<file path="src/rtl/dct_pkg.sv">
`default_nettype none
// ----------------------------------------------------------------------------
// Module  : dct_pkg
// Brief   : Shared widths and FSM state type for the DCT accumulator sequencer.
// Revision: 1.0 - initial release
// ----------------------------------------------------------------------------
package dct_pkg;

  localparam int c_prod_w = 23;
  localparam int c_sum_w  = 28;
  localparam int c_res_w  = 16;

  typedef enum logic [1:0] {
    IDLE   = 2'd0,
    RUN    = 2'd1,
    SETTLE = 2'd2,
    DONE   = 2'd3
  } dct_state_t;

endpackage
`default_nettype wire

</file>
<file path="src/rtl/dct_rndsat.sv">
`default_nettype none
// ----------------------------------------------------------------------------
// Module  : dct_rndsat
// Brief   : Round-half-up, arithmetic shift and narrow a 28-bit sum to 16 bits.
//           DCT_ACC_SAT_EN selects clamping; otherwise the result wraps.
// Revision: 1.0 - initial release
// ----------------------------------------------------------------------------
module dct_rndsat
  import dct_pkg::*;
#(
  parameter int SHIFT = 8
) (
  input  logic [c_sum_w-1:0] sum_in,
  output logic [c_res_w-1:0] res_out
);

  localparam logic signed [c_sum_w:0] c_half = (c_sum_w+1)'(1) << (SHIFT - 1);

  logic signed [c_sum_w:0] w_rounded;
  logic signed [c_sum_w:0] w_shifted;

  // One guard bit so adding the half-LSB cannot overflow the sum.
  assign w_rounded = $signed({sum_in[c_sum_w-1], sum_in}) + c_half;
  assign w_shifted = w_rounded >>> SHIFT;

`ifdef DCT_ACC_SAT_EN
  localparam logic signed [c_sum_w:0] c_max = (c_sum_w+1)'(32767);
  localparam logic signed [c_sum_w:0] c_min = -(c_sum_w+1)'(32768);

  always_comb begin
    res_out = w_shifted[c_res_w-1:0];
    if (w_shifted > c_max) begin
      res_out = 16'h7FFF;
    end else if (w_shifted < c_min) begin
      res_out = 16'h8000;
    end
  end
`else
  logic w_unused;

  assign res_out  = w_shifted[c_res_w-1:0];
  assign w_unused = ^w_shifted[c_sum_w:c_res_w];
`endif

endmodule
`default_nettype wire

</file>
<file path="src/rtl/dct_acc_seq.sv">
`default_nettype none
// ----------------------------------------------------------------------------
// Module  : dct_acc_seq
// Brief   : Sequences K signed product terms into an external accumulator and
//           returns the rounded, scaled sum (DCT_ACC_SAT_EN: saturate result).
// Revision: 1.0 - initial release
// ----------------------------------------------------------------------------
module dct_acc_seq
  import dct_pkg::*;
#(
  parameter int K     = 23,
  parameter int SHIFT = 8
) (
  input  logic               clk,
  input  logic               reset,
  input  logic               start,
  input  logic               prod_valid,
  input  logic               prod_neg,
  input  logic [c_sum_w-1:0] acc_in,
  output logic               acc_en,
  output logic               acc_sub,
  output logic               acc_new1,
  output logic [4:0]         coef_idx,
  output logic               busy,
  output logic [c_res_w-1:0] res_data,
  output logic               res_valid,
  input  logic               res_ready,
  output logic               sign_err
);

  localparam logic [4:0] c_last = 5'(K - 1);

  dct_state_t         r_state;
  dct_state_t         w_state_next;
  logic [4:0]         r_idx;
  logic [c_res_w-1:0] r_res_data;
  logic               r_res_valid;
  logic               r_sign_err;
  logic               w_start_ok;
  logic               w_accept;
  logic               w_handshake;
  logic [c_res_w-1:0] w_rounded;

  always_ff @(posedge clk or negedge reset) begin
    if (!reset) begin
      r_state <= IDLE;
    end else begin
      r_state <= w_state_next;
    end
  end

  always_comb begin
    w_state_next = r_state;
    w_start_ok   = 1'b0;
    w_accept     = 1'b0;
    w_handshake  = 1'b0;
    case (r_state)
      IDLE: begin
        if (start) begin
          w_start_ok   = 1'b1;
          w_state_next = RUN;
        end
      end
      RUN: begin
        if (prod_valid) begin
          w_accept = 1'b1;
          if (r_idx == c_last) begin
            w_state_next = SETTLE;
          end
        end
      end
      SETTLE: w_state_next = DONE;
      DONE: begin
        if (r_res_valid && res_ready) begin
          w_handshake  = 1'b1;
          w_state_next = IDLE;
        end
      end
      default: w_state_next = IDLE;
    endcase
  end

  // The first term is always a load; the accumulator has no negated load path.
  assign acc_en   = w_accept;
  assign acc_new1 = w_accept && (r_idx == 5'd0);
  assign acc_sub  = w_accept && prod_neg && (r_idx != 5'd0);

  always_ff @(posedge clk or negedge reset) begin
    if (!reset) begin
      r_idx       <= 5'd0;
      r_res_data  <= '0;
      r_res_valid <= 1'b0;
      r_sign_err  <= 1'b0;
    end else begin
      if (w_start_ok) begin
        r_idx <= 5'd0;
      end else if (w_accept && (r_idx != c_last)) begin
        r_idx <= r_idx + 5'd1;
      end

      if (r_state == SETTLE) begin
        r_res_data  <= w_rounded;
        r_res_valid <= 1'b1;
      end else if (w_handshake) begin
        r_res_valid <= 1'b0;
      end

      if (w_start_ok) begin
        r_sign_err <= 1'b0;
      end else if (w_accept && (r_idx == 5'd0) && prod_neg) begin
        r_sign_err <= 1'b1;
      end
    end
  end

  dct_rndsat #(
    .SHIFT (SHIFT)
  ) u_rndsat (
    .sum_in  (acc_in),
    .res_out (w_rounded)
  );

  assign coef_idx  = r_idx;
  assign busy      = (r_state != IDLE);
  assign res_data  = r_res_data;
  assign res_valid = r_res_valid;
  assign sign_err  = r_sign_err;

endmodule
`default_nettype wire

</file>
<file path="config.mk">
export PLATFORM = asap7
export DESIGN_NAME = dct_acc_seq
export DESIGN_NICKNAME = d
export VERILOG_FILES = /design/src/rtl/dct_pkg.sv /design/src/rtl/dct_rndsat.sv /design/src/rtl/dct_acc_seq.sv
export SDC_FILE = /design/constraint.sdc
export NUM_CORES = 1
export LEC_CHECK = 0
export ABC_AREA = 1
export BUFFER_PORTS_ARGS = -buffer_cell BUFx4_ASAP7_75t_R
export CORE_MARGIN = 1
export CORE_UTILIZATION = 57
export CORNER = BC
export DETAILED_ROUTE_END_ITERATION = 16
export PLACE_DENSITY_LB_ADDON = 0.3
export SYNTH_ARGS = -nofsm -noshare
export SYNTH_HDL_FRONTEND = slang
export SYNTH_SLANG_ARGS = --single-unit
</file>
<file path="constraint.sdc">
# times in ps, capacitances in fF
create_clock -name clk -period 280 [get_ports clk]
set_input_delay 42 -clock clk [delete_from_list [all_inputs] [get_ports clk]]
set_output_delay 42 -clock clk [all_outputs]
set_load 1 [all_outputs]
</file>
==> impl_metrics.json, run 1 <==
{
  "library_cell_with_the_largest_summed_area_after_synthesis": "DFFASRHQNx1_ASAP7_75t_R",
  "dr.pass1.iters": 3,
  "globalplace.congestion": 0.512,
  "die_area_sq_um": 76.8,
  "status": "completed",
  "period_share_pct": 84.9,
  "area_growth_pct": 28.1,
  "fin_worst_hold_slack_ps": 4.41,
  "placed_cells_incl_taps": 320,
  "effective_utilization_at_floorplan_pct": 60.1,
  "cts_num_sinks": 25,
  "dpl_cell_area_sq_um": 33.1,
  "top_level_ports": 61,
  "sequential_cell_area_sq_um": 9.48,
  "worstSetupPathType": "reg -> out",
  "syn-instance-count": 202,
  "m4_usage_pct": 2.20,
  "htree_levels": 1,
  "m3_usage_pct": 13.6,
  "post_layout_nonfiller_instances": 324,
  "multi_input_comb_area_sq_um": 14.2,
  "drt_drc_violations_left": 0,
  "post_cts.resized_instances": 0,
  "post_synthesis_cell_area_sq_um": 26.1,
  "achievable-frequency_mhz": 4210,
  "yosys_warnings": 1,
  "die_height_um": 8.77,
  "p_per_area_nw_per_um2": 23500,
  "critPathRequiredTime_ps": 238,
  "cts_tree": "done",
  "worst_r2r_path_depth": 6,
  "setup_violations": 0,
  "overflow": 0,
  "synth_async_sr_flop_share_pct": 100,
  "final_cell_area_sq_um": 33.4,
  "hold_viol": 0,
  "m3_wirelength_um": 204,
  "post-synth-top-count-cell": "NAND2x1_ASAP7_75t_R",
  "timing_worst_slew_pin_value_ps": 63.6,
  "routedLengthm2_um": 167,
  "via_count_of_the_first_global_routing_pass": 1759,
  "crit_path_top_delay_cell": "DFFASRHQNx1_ASAP7_75t_R",
  "postRouteAntennaNets": 0,
  "rsz0062_at_grt": "false",
  "yosysUniqueCellTypes": 27,
  "floorplan.core_area_sq_um": 43.4,
  "grt_use_total_pct": 7.29,
  "hold_buffers": 0,
  "crit_path_cell_trace": "INVx1, AND3x1, NAND2x1, NOR2x1, BUFx4",
  "num_rows": 24,
  "via_per_inst": 5.66,
  "setup_total_negative_slack_ps": 0,
  "hold_path_class": "in -> async",
  "ys_seq_area_share_pct": 36.3,
  "cts_made_buffers": 3,
  "die-width_um": 8.77,
  "detail_route.iter0.violations": 30,
  "dominant_delay_contributor_by_cell_family_on_the_critical_path": "simple AND/OR/NAND/NOR gates",
  "timing.final.crit_period_ps": 238,
  "yosys_most_used_dff": "DFFASRHQNx1_ASAP7_75t_R",
  "num-fill-cells": 223,
  "ctsRootBufferMaster": "BUFx2_ASAP7_75t_R",
  "post-route-worst-setup-slack_ps": 42.3,
  "setup.worst_path.end_class": "output port",
  "final_net_count": 311,
  "max_cap_viols": 0,
  "clock-skew-final_ps": 3.45,
  "global_route.peak_usage_layer": "M2",
  "global_route.usage.m2_pct": 17.1,
  "preCtsSetupSlack_ps": 89.1,
  "slew-limit-headroom_pct": 80.1,
  "crit_path_max_incr_delay_ps": 58,
  "post-synth-top-area-fraction_pct": 36.3,
  "ys_top_cells_by_area": "DFFASRHQNx1_ASAP7_75t_R 36%, NAND2x1_ASAP7_75t_R 12%, NAND2x2_ASAP7_75t_R 6.1%, INVx1_ASAP7_75t_R 5.9%, NOR2x1_ASAP7_75t_R 5.7%",
  "port_bufs": 49,
  "drive_gt1_share_pct": 33.3,
  "clk_pin_slew_worst_paths_ps": 34,
  "ant_cells": 0,
  "ctsLongestPathBuffers": 2,
  "maximum_number_of_pins_on_one_net_before_global_route_repair": 26,
  "dp_hpwl_um": 356,
  "finalMaxSlewViolations": 0,
  "worst-path-buf-inv": 2,
  "path_depth": 5,
  "power.leakage_uw": 0.0173,
  "postCtsSetupRepairBufs": 0,
  "post_synth.cell_area_avg_sq_um": 0.129,
  "synthTopCellsByCount": "37 x NAND2x1_ASAP7_75t_R, 35 x INVx1_ASAP7_75t_R, 25 x DFFASRHQNx1_ASAP7_75t_R",
  "totalWireLength_um": 432,
  "wl_per_cell_um": 1.33,
  "grt_pass1_wl_um": 733,
  "m4_wirelength_um": 39,
  "worst_skew_pair.late_latency_ps": 37,
  "synth-seq-cells": 25,
  "ir_drop_mv": 5.40,
  "routed-via-count": 1835,
  "path_max_fanout": 7,
  "critical_path_arrival_ps": 196,
  "cp-start-kind": "flip-flop"
}
-- layer usage --
| layer | share of wire, % | up-vias |
|---|---|---|
| M2 | 39 | 980 |
| M3 | 47 | 95 |
| M7 | 0 | - |
| M4 | 9.0 | 28 |
| M1 | - | 732 |
| M5 | 4.9 | 0 |
| M6 | 0 | 0 |
-- area by class of cell --
| cell class | instances | share of cell area, % |
|---|---|---|
| multi-input combinational | 132 | 42.5 |
| sequential | 25 | 28.3 |
| inverter | 40 | 5.54 |
| tap | 48 | 4.19 |
| tie | 25 | 3.27 |
| clock inverter | 1 | 0.262 |
| timing repair buffer | 50 | 15.2 |
| clock buffer | 3 | 0.654 |
-- cells by family (layout without fill, tap and decap cells) --
kind of cell    Yosys count  after routing  share of synthesized area, %
compound gates           35             35                          14.5
other cells               1             25                         0.168
flops                    25             25                          36.3
simple gates             91             91                          36.2
buf+inv                  44             94                          9.05
xor+xnor                  6              6                          3.80
-- final timing paths --
path                                 start           end  slack [ps]
worst max-delay path            r_state[0]       acc_sub          42
worst min-delay path                 reset  res_data[12]           4
worst max register to register  r_state[0]   coef_idx[4]          99
worst min register to register    sign_err      sign_err          40
max in group asynchronous            reset  res_data[14]         256
min in group clk                acc_in[16]   res_data[8]          19
-- placed cells by master (no fill, tap or decap), drive strengths merged, types with 5 or more instances in the layout --
cell type,Yosys,layout
AND2,6,6
AND3,7,7
AO21,11,11
AOI21,7,7
BUF,4,53
DFFASRHQN,25,25
INV,40,41
NAND2,48,48
NOR2,21,21
NOR3,5,5
OA21,5,5
OAI21,9,9
TIEHI,1,25
XNOR2,5,5
-- state kept, by name, indices dropped and copies added, names as in the netlist --
name	count
r_state	2
res_valid	1
coef_idx	5
sign_err	1
res_data	16
-- stage by stage --
step	util, %	total power, uW
finish	77.0	786
global route	77.0	818
CTS	77.0	792
detailed placement	76.3	733
global placement	76.3	728
floorplan	-	582
-- power breakdown --
group,leakage (uW),total (uW),switching [uW],internal [uW]
Sequential,0.00292,281,46.4,235
Clock,0.000196,60.8,43.5,17.3
Combinational,0.0142,444,211,233
Power figures use the tool's default switching activity.
==> run 2: changes to the inputs <==
Settings changed: ABC_AREA 1 to 0, CORE_UTILIZATION 57 to 46.
Clock period 280 ps to 210 ps, I/O delays scaled along.
==> run 2 against run 1 <==
  * First-iteration DRC count decreased by 77%
  * Clock-buffer cell count increased by 1
  * Core utilization decreased by 12 points
  * Register-to-register slack got worse by 64 ps
  * Wire length increased by 0.93%
  * Design area decreased by 9.6%
  * Synthesized cell count decreased by 22%
  * Global-route usage decreased by 0.38 points
  * Critical path depth decreased by 1
  * Synthesized area decreased by 14%
  * Clock skew decreased by 0.077 ps
==> impl_metrics.json, run 2 <==
{
  "layout.cells.most_common": "BUFx4_ASAP7_75t_R",
  "critPathRequiredTime_ps": 179,
  "die_area_sq_um": 80.6,
  "routed-via-count": 1696,
  "post-synth-top-count-cell": "INVx1_ASAP7_75t_R",
  "ir_drop_mv": 4.40,
  "maximum_number_of_pins_on_one_net_before_global_route_repair": 26,
  "dp_hpwl_um": 351,
  "ys_seq_area_share_pct": 42.3,
  "yosysUniqueCellTypes": 29,
  "routed.top_layer": "M5",
  "die_height_um": 8.98,
  "period_share_pct": 96.0,
  "dr.pass1.iters": 3,
  "finalMaxSlewViolations": 0,
  "path_max_fanout": 5,
  "achievable-frequency_mhz": 4960,
  "num_rows": 25,
  "yosys_most_used_dff": "DFFASRHQNx1_ASAP7_75t_R",
  "totalWireLength_um": 436,
  "final_net_count": 271,
  "cts_tree": "done",
  "htree_levels": 1,
  "power.leakage_uw": 0.0159,
  "grt_use_total_pct": 6.91,
  "m3_wirelength_um": 215,
  "m4_wirelength_um": 41,
  "setup_violations": 0,
  "number_of_flip_flops_in_the_largest_register": 16,
  "syn-instance-count": 158,
  "dominant_delay_contributor_by_cell_family_on_the_critical_path": "flip-flops",
  "synth-seq-cells": 25,
  "ys_top_cells_by_area": "DFFASRHQNx1_ASAP7_75t_R 42%, OA21x2_ASAP7_75t_R 7.3%, INVx1_ASAP7_75t_R 5.3%, XOR2x2_ASAP7_75t_R 4.3%, AND4x1_ASAP7_75t_R 4.1%",
  "cts_made_buffers": 3,
  "ctsLongestPathBuffers": 2,
  "crit_path_top_delay_cell": "DFFASRHQNx1_ASAP7_75t_R",
  "cts_num_sinks": 25,
  "drive_gt1_share_pct": 41.9,
  "rsz0062_at_grt": "false",
  "critical_path_arrival_ps": 170,
  "setup_total_negative_slack_ps": 0,
  "timing_worst_slew_pin_value_ps": 78.2,
  "grt_pass1_wl_um": 713,
  "die-width_um": 8.98,
  "via_per_inst": 5.93,
  "post_synth.cell_area_avg_sq_um": 0.142,
  "post-route-worst-setup-slack_ps": 8.43,
  "crit_path_max_incr_delay_ps": 59,
  "ant_cells": 0,
  "drt_drc_violations_left": 0,
  "p_per_area_nw_per_um2": 31600,
  "post-synth-top-area-fraction_pct": 42.3,
  "worstSetupPathType": "reg -> out",
  "hold_viol": 0,
  "status": "completed",
  "detail_route.iter0.violations": 7,
  "synth_async_sr_flop_share_pct": 100,
  "slew-limit-headroom_pct": 75.6,
  "synthTopCellsByCount": "27 x INVx1_ASAP7_75t_R, 25 x DFFASRHQNx1_ASAP7_75t_R, 16 x OA21x2_ASAP7_75t_R",
  "top_level_ports": 61,
  "timing.final.crit_period_ps": 202,
  "routedLengthm2_um": 160,
  "crit_path_cell_trace": "AND5x1, INVx1, AND3x1, BUFx4",
  "setup.worst_path.end_class": "output port",
  "clock-skew-final_ps": 3.37,
  "library_cell_with_the_largest_summed_area_after_synthesis": "DFFASRHQNx1_ASAP7_75t_R",
  "max_cap_viols": 0,
  "globalplace.congestion": 0.496,
  "num-fill-cells": 261,
  "area_growth_pct": 35.0,
  "port_bufs": 49,
  "cp-start-kind": "flip-flop",
  "via_count_of_the_first_global_routing_pass": 1659,
  "hold_path_class": "in -> async",
  "overflow": 0,
  "worst-path-buf-inv": 2,
  "effective_utilization_at_floorplan_pct": 48.0,
  "floorplan.core_area_sq_um": 46.7,
  "post_synthesis_cell_area_sq_um": 22.4,
  "clk_pin_slew_worst_paths_ps": 31,
  "ctsRootBufferMaster": "BUFx2_ASAP7_75t_R",
  "worst_skew_pair.late_latency_ps": 36,
  "wl_per_cell_um": 1.52,
  "preCtsSetupSlack_ps": 37.0,
  "yosys_warnings": 1,
  "postRouteAntennaNets": 0,
  "final_cell_mix": "49 x BUFx4_ASAP7_75t_R, 27 x INVx1_ASAP7_75t_R, 25 x DFFASRHQNx1_ASAP7_75t_R, 25 x TIEHIx1_ASAP7_75t_R, 16 x OA21x2_ASAP7_75t_R"
}
run 2: changes by cell type in the layout (fill, tap and decap cells not counted), moves of 8 or more:
cell / change
OA21x2_ASAP7_75t_R: +11
NAND2x1_ASAP7_75t_R: -33
INVx1_ASAP7_75t_R: -8
NOR2x1_ASAP7_75t_R: -14
AND4x1_ASAP7_75t_R: +9
NAND2x2_ASAP7_75t_R: -11
run 2: power by group:
group          leakage, uW  internal, uW  switching, uW
Sequential         0.00299           308           56.7
Combinational       0.0128           314            198
Clock             0.000174          25.6           53.0
Total               0.0159           647            308
run 2: final cells by class:
type / count / area, sq um / area share, %
Tie cell: 25 / 1.09 / 3.62
Sequential cell: 25 / 9.48 / 31.3
Inverter: 29 / 1.33 / 4.39
Clock buffer: 4 / 0.292 / 0.964
Multi-Input combinational cell: 97 / 11.0 / 36.4
Timing Repair Buffer: 56 / 5.60 / 18.5
Tap cell: 50 / 1.46 / 4.82
run 2: cells by family after synthesis:
logic type | share of synthesized area, %
other | 0.195
AOI/OAI and AO/OA | 20.1
DFF | 42.3
and+or+nand+nor | 20.9
buffers and inverters | 8.46
xor gates and xnor gates | 8.07
run 2: worst register-to-register path: stages (launching register included):
cell                     delay [ps]
DFFASRHQNx1_ASAP7_75t_R          47
BUFx3_ASAP7_75t_R                25
OR5x1_ASAP7_75t_R                52
XNOR2x2_ASAP7_75t_R              27
AND2x2_ASAP7_75t_R               14
run 2: per-stage QoR:
stage	hold WS (ps)	instances	util, %	total power [uW]	instance area [sq um]
after floorplan	14.6	182	-	666	23.4
after global routing	7.51	286	64.8	987	30.2
final	7.97	286	64.8	955	30.2
after global placement	40.2	279	63.6	866	29.7
after CTS	9.43	284	64.4	948	30.0
after detailed placement	39.9	279	63.6	872	29.7
run 2: final timing paths:
kind                            cells after the start  slack, ps     endpoint   startpoint
max in group asynchronous                           2        185  res_data[4]        reset
worst min-delay path                                2          8  coef_idx[4]        reset
min in group clk                                    3         14    res_valid    res_ready
worst min register to register                      1         41  res_data[1]  res_data[1]
worst max-delay path                                4          8      acc_sub  coef_idx[0]
worst max register to register                      4         35  coef_idx[2]   r_state[0]
run 2: per-layer routing:
| layer | global-route usage [%] | vias up |
|---|---|---|
| M1 | - | 664 |
| M2 | 14.9 | 911 |
| M3 | 13.8 | 97 |
| M4 | 2.57 | 24 |
| M5 | 2.42 | 0 |
| M6 | 0 | 0 |
| M7 | 0 | - |
run 2: repair_timing:
item | in CTS | in global routing
hold endpoints to repair | 10 | 0
hold buffers | 1 | 0
setup endpoints to repair | 0 | 1
setup buffers | 0 | 2
gates resized for setup | 0 | 1
==> run 3: changes to the inputs <==
Settings changed: CORE_UTILIZATION 46 to 55.
Clock period 210 ps to 240 ps, I/O delays scaled along.
==> run 3 against run 2 <==
  * Core utilization rose by 11 points
  * Setup slack improved by 20 ps
  * Largest power group unchanged
  * Sequential share of layout area rose by 0.58 points
==> impl_metrics.json, run 3 (synthesis gave the netlist of run 2 again) <==
{
  "status": "completed",
  "clock-skew-final_ps": 2.62,
  "cts_made_buffers": 3,
  "ctsRootBufferMaster": "BUFx2_ASAP7_75t_R",
  "critical_path_arrival_ps": 175,
  "dp_hpwl_um": 335,
  "drive_gt1_share_pct": 40.3,
  "cts_tree": "done",
  "grt_use_total_pct": 7.58,
  "finalPower_uw": 819,
  "setup_violations": 0,
  "overflow": 0,
  "layout.cells.most_common": "BUFx4_ASAP7_75t_R",
  "period_share_pct": 88.1,
  "power.leakage_uw": 0.0155,
  "timing.final.crit_period_ps": 211,
  "crit_path_max_incr_delay_ps": 61,
  "via_count_of_the_first_global_routing_pass": 1631,
  "achievable-frequency_mhz": 4730,
  "max_cap_viols": 0,
  "routed-via-count": 1692,
  "maximum_number_of_pins_on_one_net_before_global_route_repair": 26,
  "dominant_delay_contributor_by_cell_family_on_the_critical_path": "flip-flops",
  "final_cell_mix": "49 x BUFx4_ASAP7_75t_R, 27 x INVx1_ASAP7_75t_R, 25 x DFFASRHQNx1_ASAP7_75t_R, 25 x TIEHIx1_ASAP7_75t_R, 16 x OA21x2_ASAP7_75t_R",
  "routedLengthm2_um": 133,
  "number_of_flip_flops_in_the_largest_register": 16,
  "top_level_ports": 61,
  "die_area_sq_um": 70.2,
  "effective_utilization_at_floorplan_pct": 57.1,
  "grt_pass1_wl_um": 681,
  "postRouteAntennaNets": 0,
  "rsz0062_at_grt": "false",
  "globalplace.congestion": 0.496,
  "area_growth_pct": 32.6,
  "floorplan.core_area_sq_um": 39.2,
  "slew-limit-headroom_pct": 68.6,
  "ir_drop_mv": 7.03,
  "hold_buffers": 0,
  "dr.pass1.iters": 2,
  "p_per_area_nw_per_um2": 27600,
  "crit_path_top_delay_cell": "DFFASRHQNx1_ASAP7_75t_R",
  "hold_path_class": "in -> async",
  "m3_wirelength_um": 199,
  "via_per_inst": 6.11,
  "post_cts.resized_instances": 0,
  "setup.worst_path.end_class": "output port",
  "num_rows": 23,
  "totalWireLength_um": 406,
  "postCtsSetupRepairBufs": 0,
  "finalMaxSlewViolations": 0,
  "ant_cells": 0,
  "detail_route.iter0.violations": 9,
  "worstSetupPathType": "reg -> out",
  "port_bufs": 49,
  "setup_total_negative_slack_ps": 0,
  "worst-path-buf-inv": 1,
  "die_height_um": 8.38,
  "wl_per_cell_um": 1.47,
  "path_max_fanout": 7,
  "clk_pin_slew_worst_paths_ps": 30,
  "critPathRequiredTime_ps": 204,
  "htree_levels": 1,
  "cts_num_sinks": 25,
  "m4_wirelength_um": 48,
  "worst_skew_pair.late_latency_ps": 36,
  "hold_viol": 0,
  "final_net_count": 266,
  "timing.critical_path.mode_cell": "AND3x1_ASAP7_75t_R",
  "ctsLongestPathBuffers": 2,
  "cp-start-kind": "flip-flop",
  "timing_worst_slew_pin_value_ps": 101,
  "crit_path_cell_trace": "AND3x1, AND3x1, BUFx4",
  "die-width_um": 8.38,
  "drt_drc_violations_left": 0
}
## run 3: worst paths after layout
kind / end / cells past startpoint / from / slack [ps]
min in group clk: res_data[15] / 3 / acc_in[23] / 18
worst max register to register: res_data[8] / 4 / r_state[1] / 55
worst max-delay path: acc_sub / 3 / r_state[1] / 29
max in group asynchronous: res_data[8] / 1 / reset / 223
worst min register to register: res_data[2] / 1 / res_data[2] / 41
worst min-delay path: res_data[11] / 1 / reset / 2
## run 3: cell type report
cell class	count	area [sq um]
Tie cell	25	1.09
Multi-Input combinational cell	97	11.0
Tap cell	46	1.34
Sequential cell	25	9.48
Fill cell	218	9.55
Timing Repair Buffer	51	5.18
Clock buffer	4	0.292
Inverter	29	1.33
## run 3: routing by layer
layer | global-route usage (%) | vias up | share of wire [%]
M7 | 0 | - | 0
M6 | 0 | 0 | 0
M5 | 3.21 | 0 | 5.9
M4 | 3.72 | 31 | 12
M3 | 14.4 | 110 | 49
M2 | 16.3 | 897 | 33
M1 | - | 654 | -
## run 3: worst register-to-register path, stage by stage (launching register included)
cell                     delay, ps
DFFASRHQNx1_ASAP7_75t_R         61
INVx1_ASAP7_75t_R               21
NAND2x1_ASAP7_75t_R             52
AOI211x1_ASAP7_75t_R            23
AOI211x1_ASAP7_75t_R            15
## run 3: power by group
| part | switching [uW] | internal [uW] |
|---|---|---|
| clock | 45.7 | 22.4 |
| combinational | 161 | 263 |
| sequential | 57.5 | 270 |
| total | 264 | 555 |
## run 3: through the flow
step	utilization, %	worst slack [ps]	instances	hold WS [ps]	instance area, sq um
6_report	75.7	28.5	277	2.19	29.7
5_1_grt	75.7	21.4	277	0.758	29.7
4_1_cts	75.7	28.9	277	1.82	29.7
3_5_place_dp	74.9	61.4	273	40.1	29.4
3_3_place_gp	74.9	61.1	273	40.2	29.4
2_1_floorplan	-	71.3	182	19.1	23.4
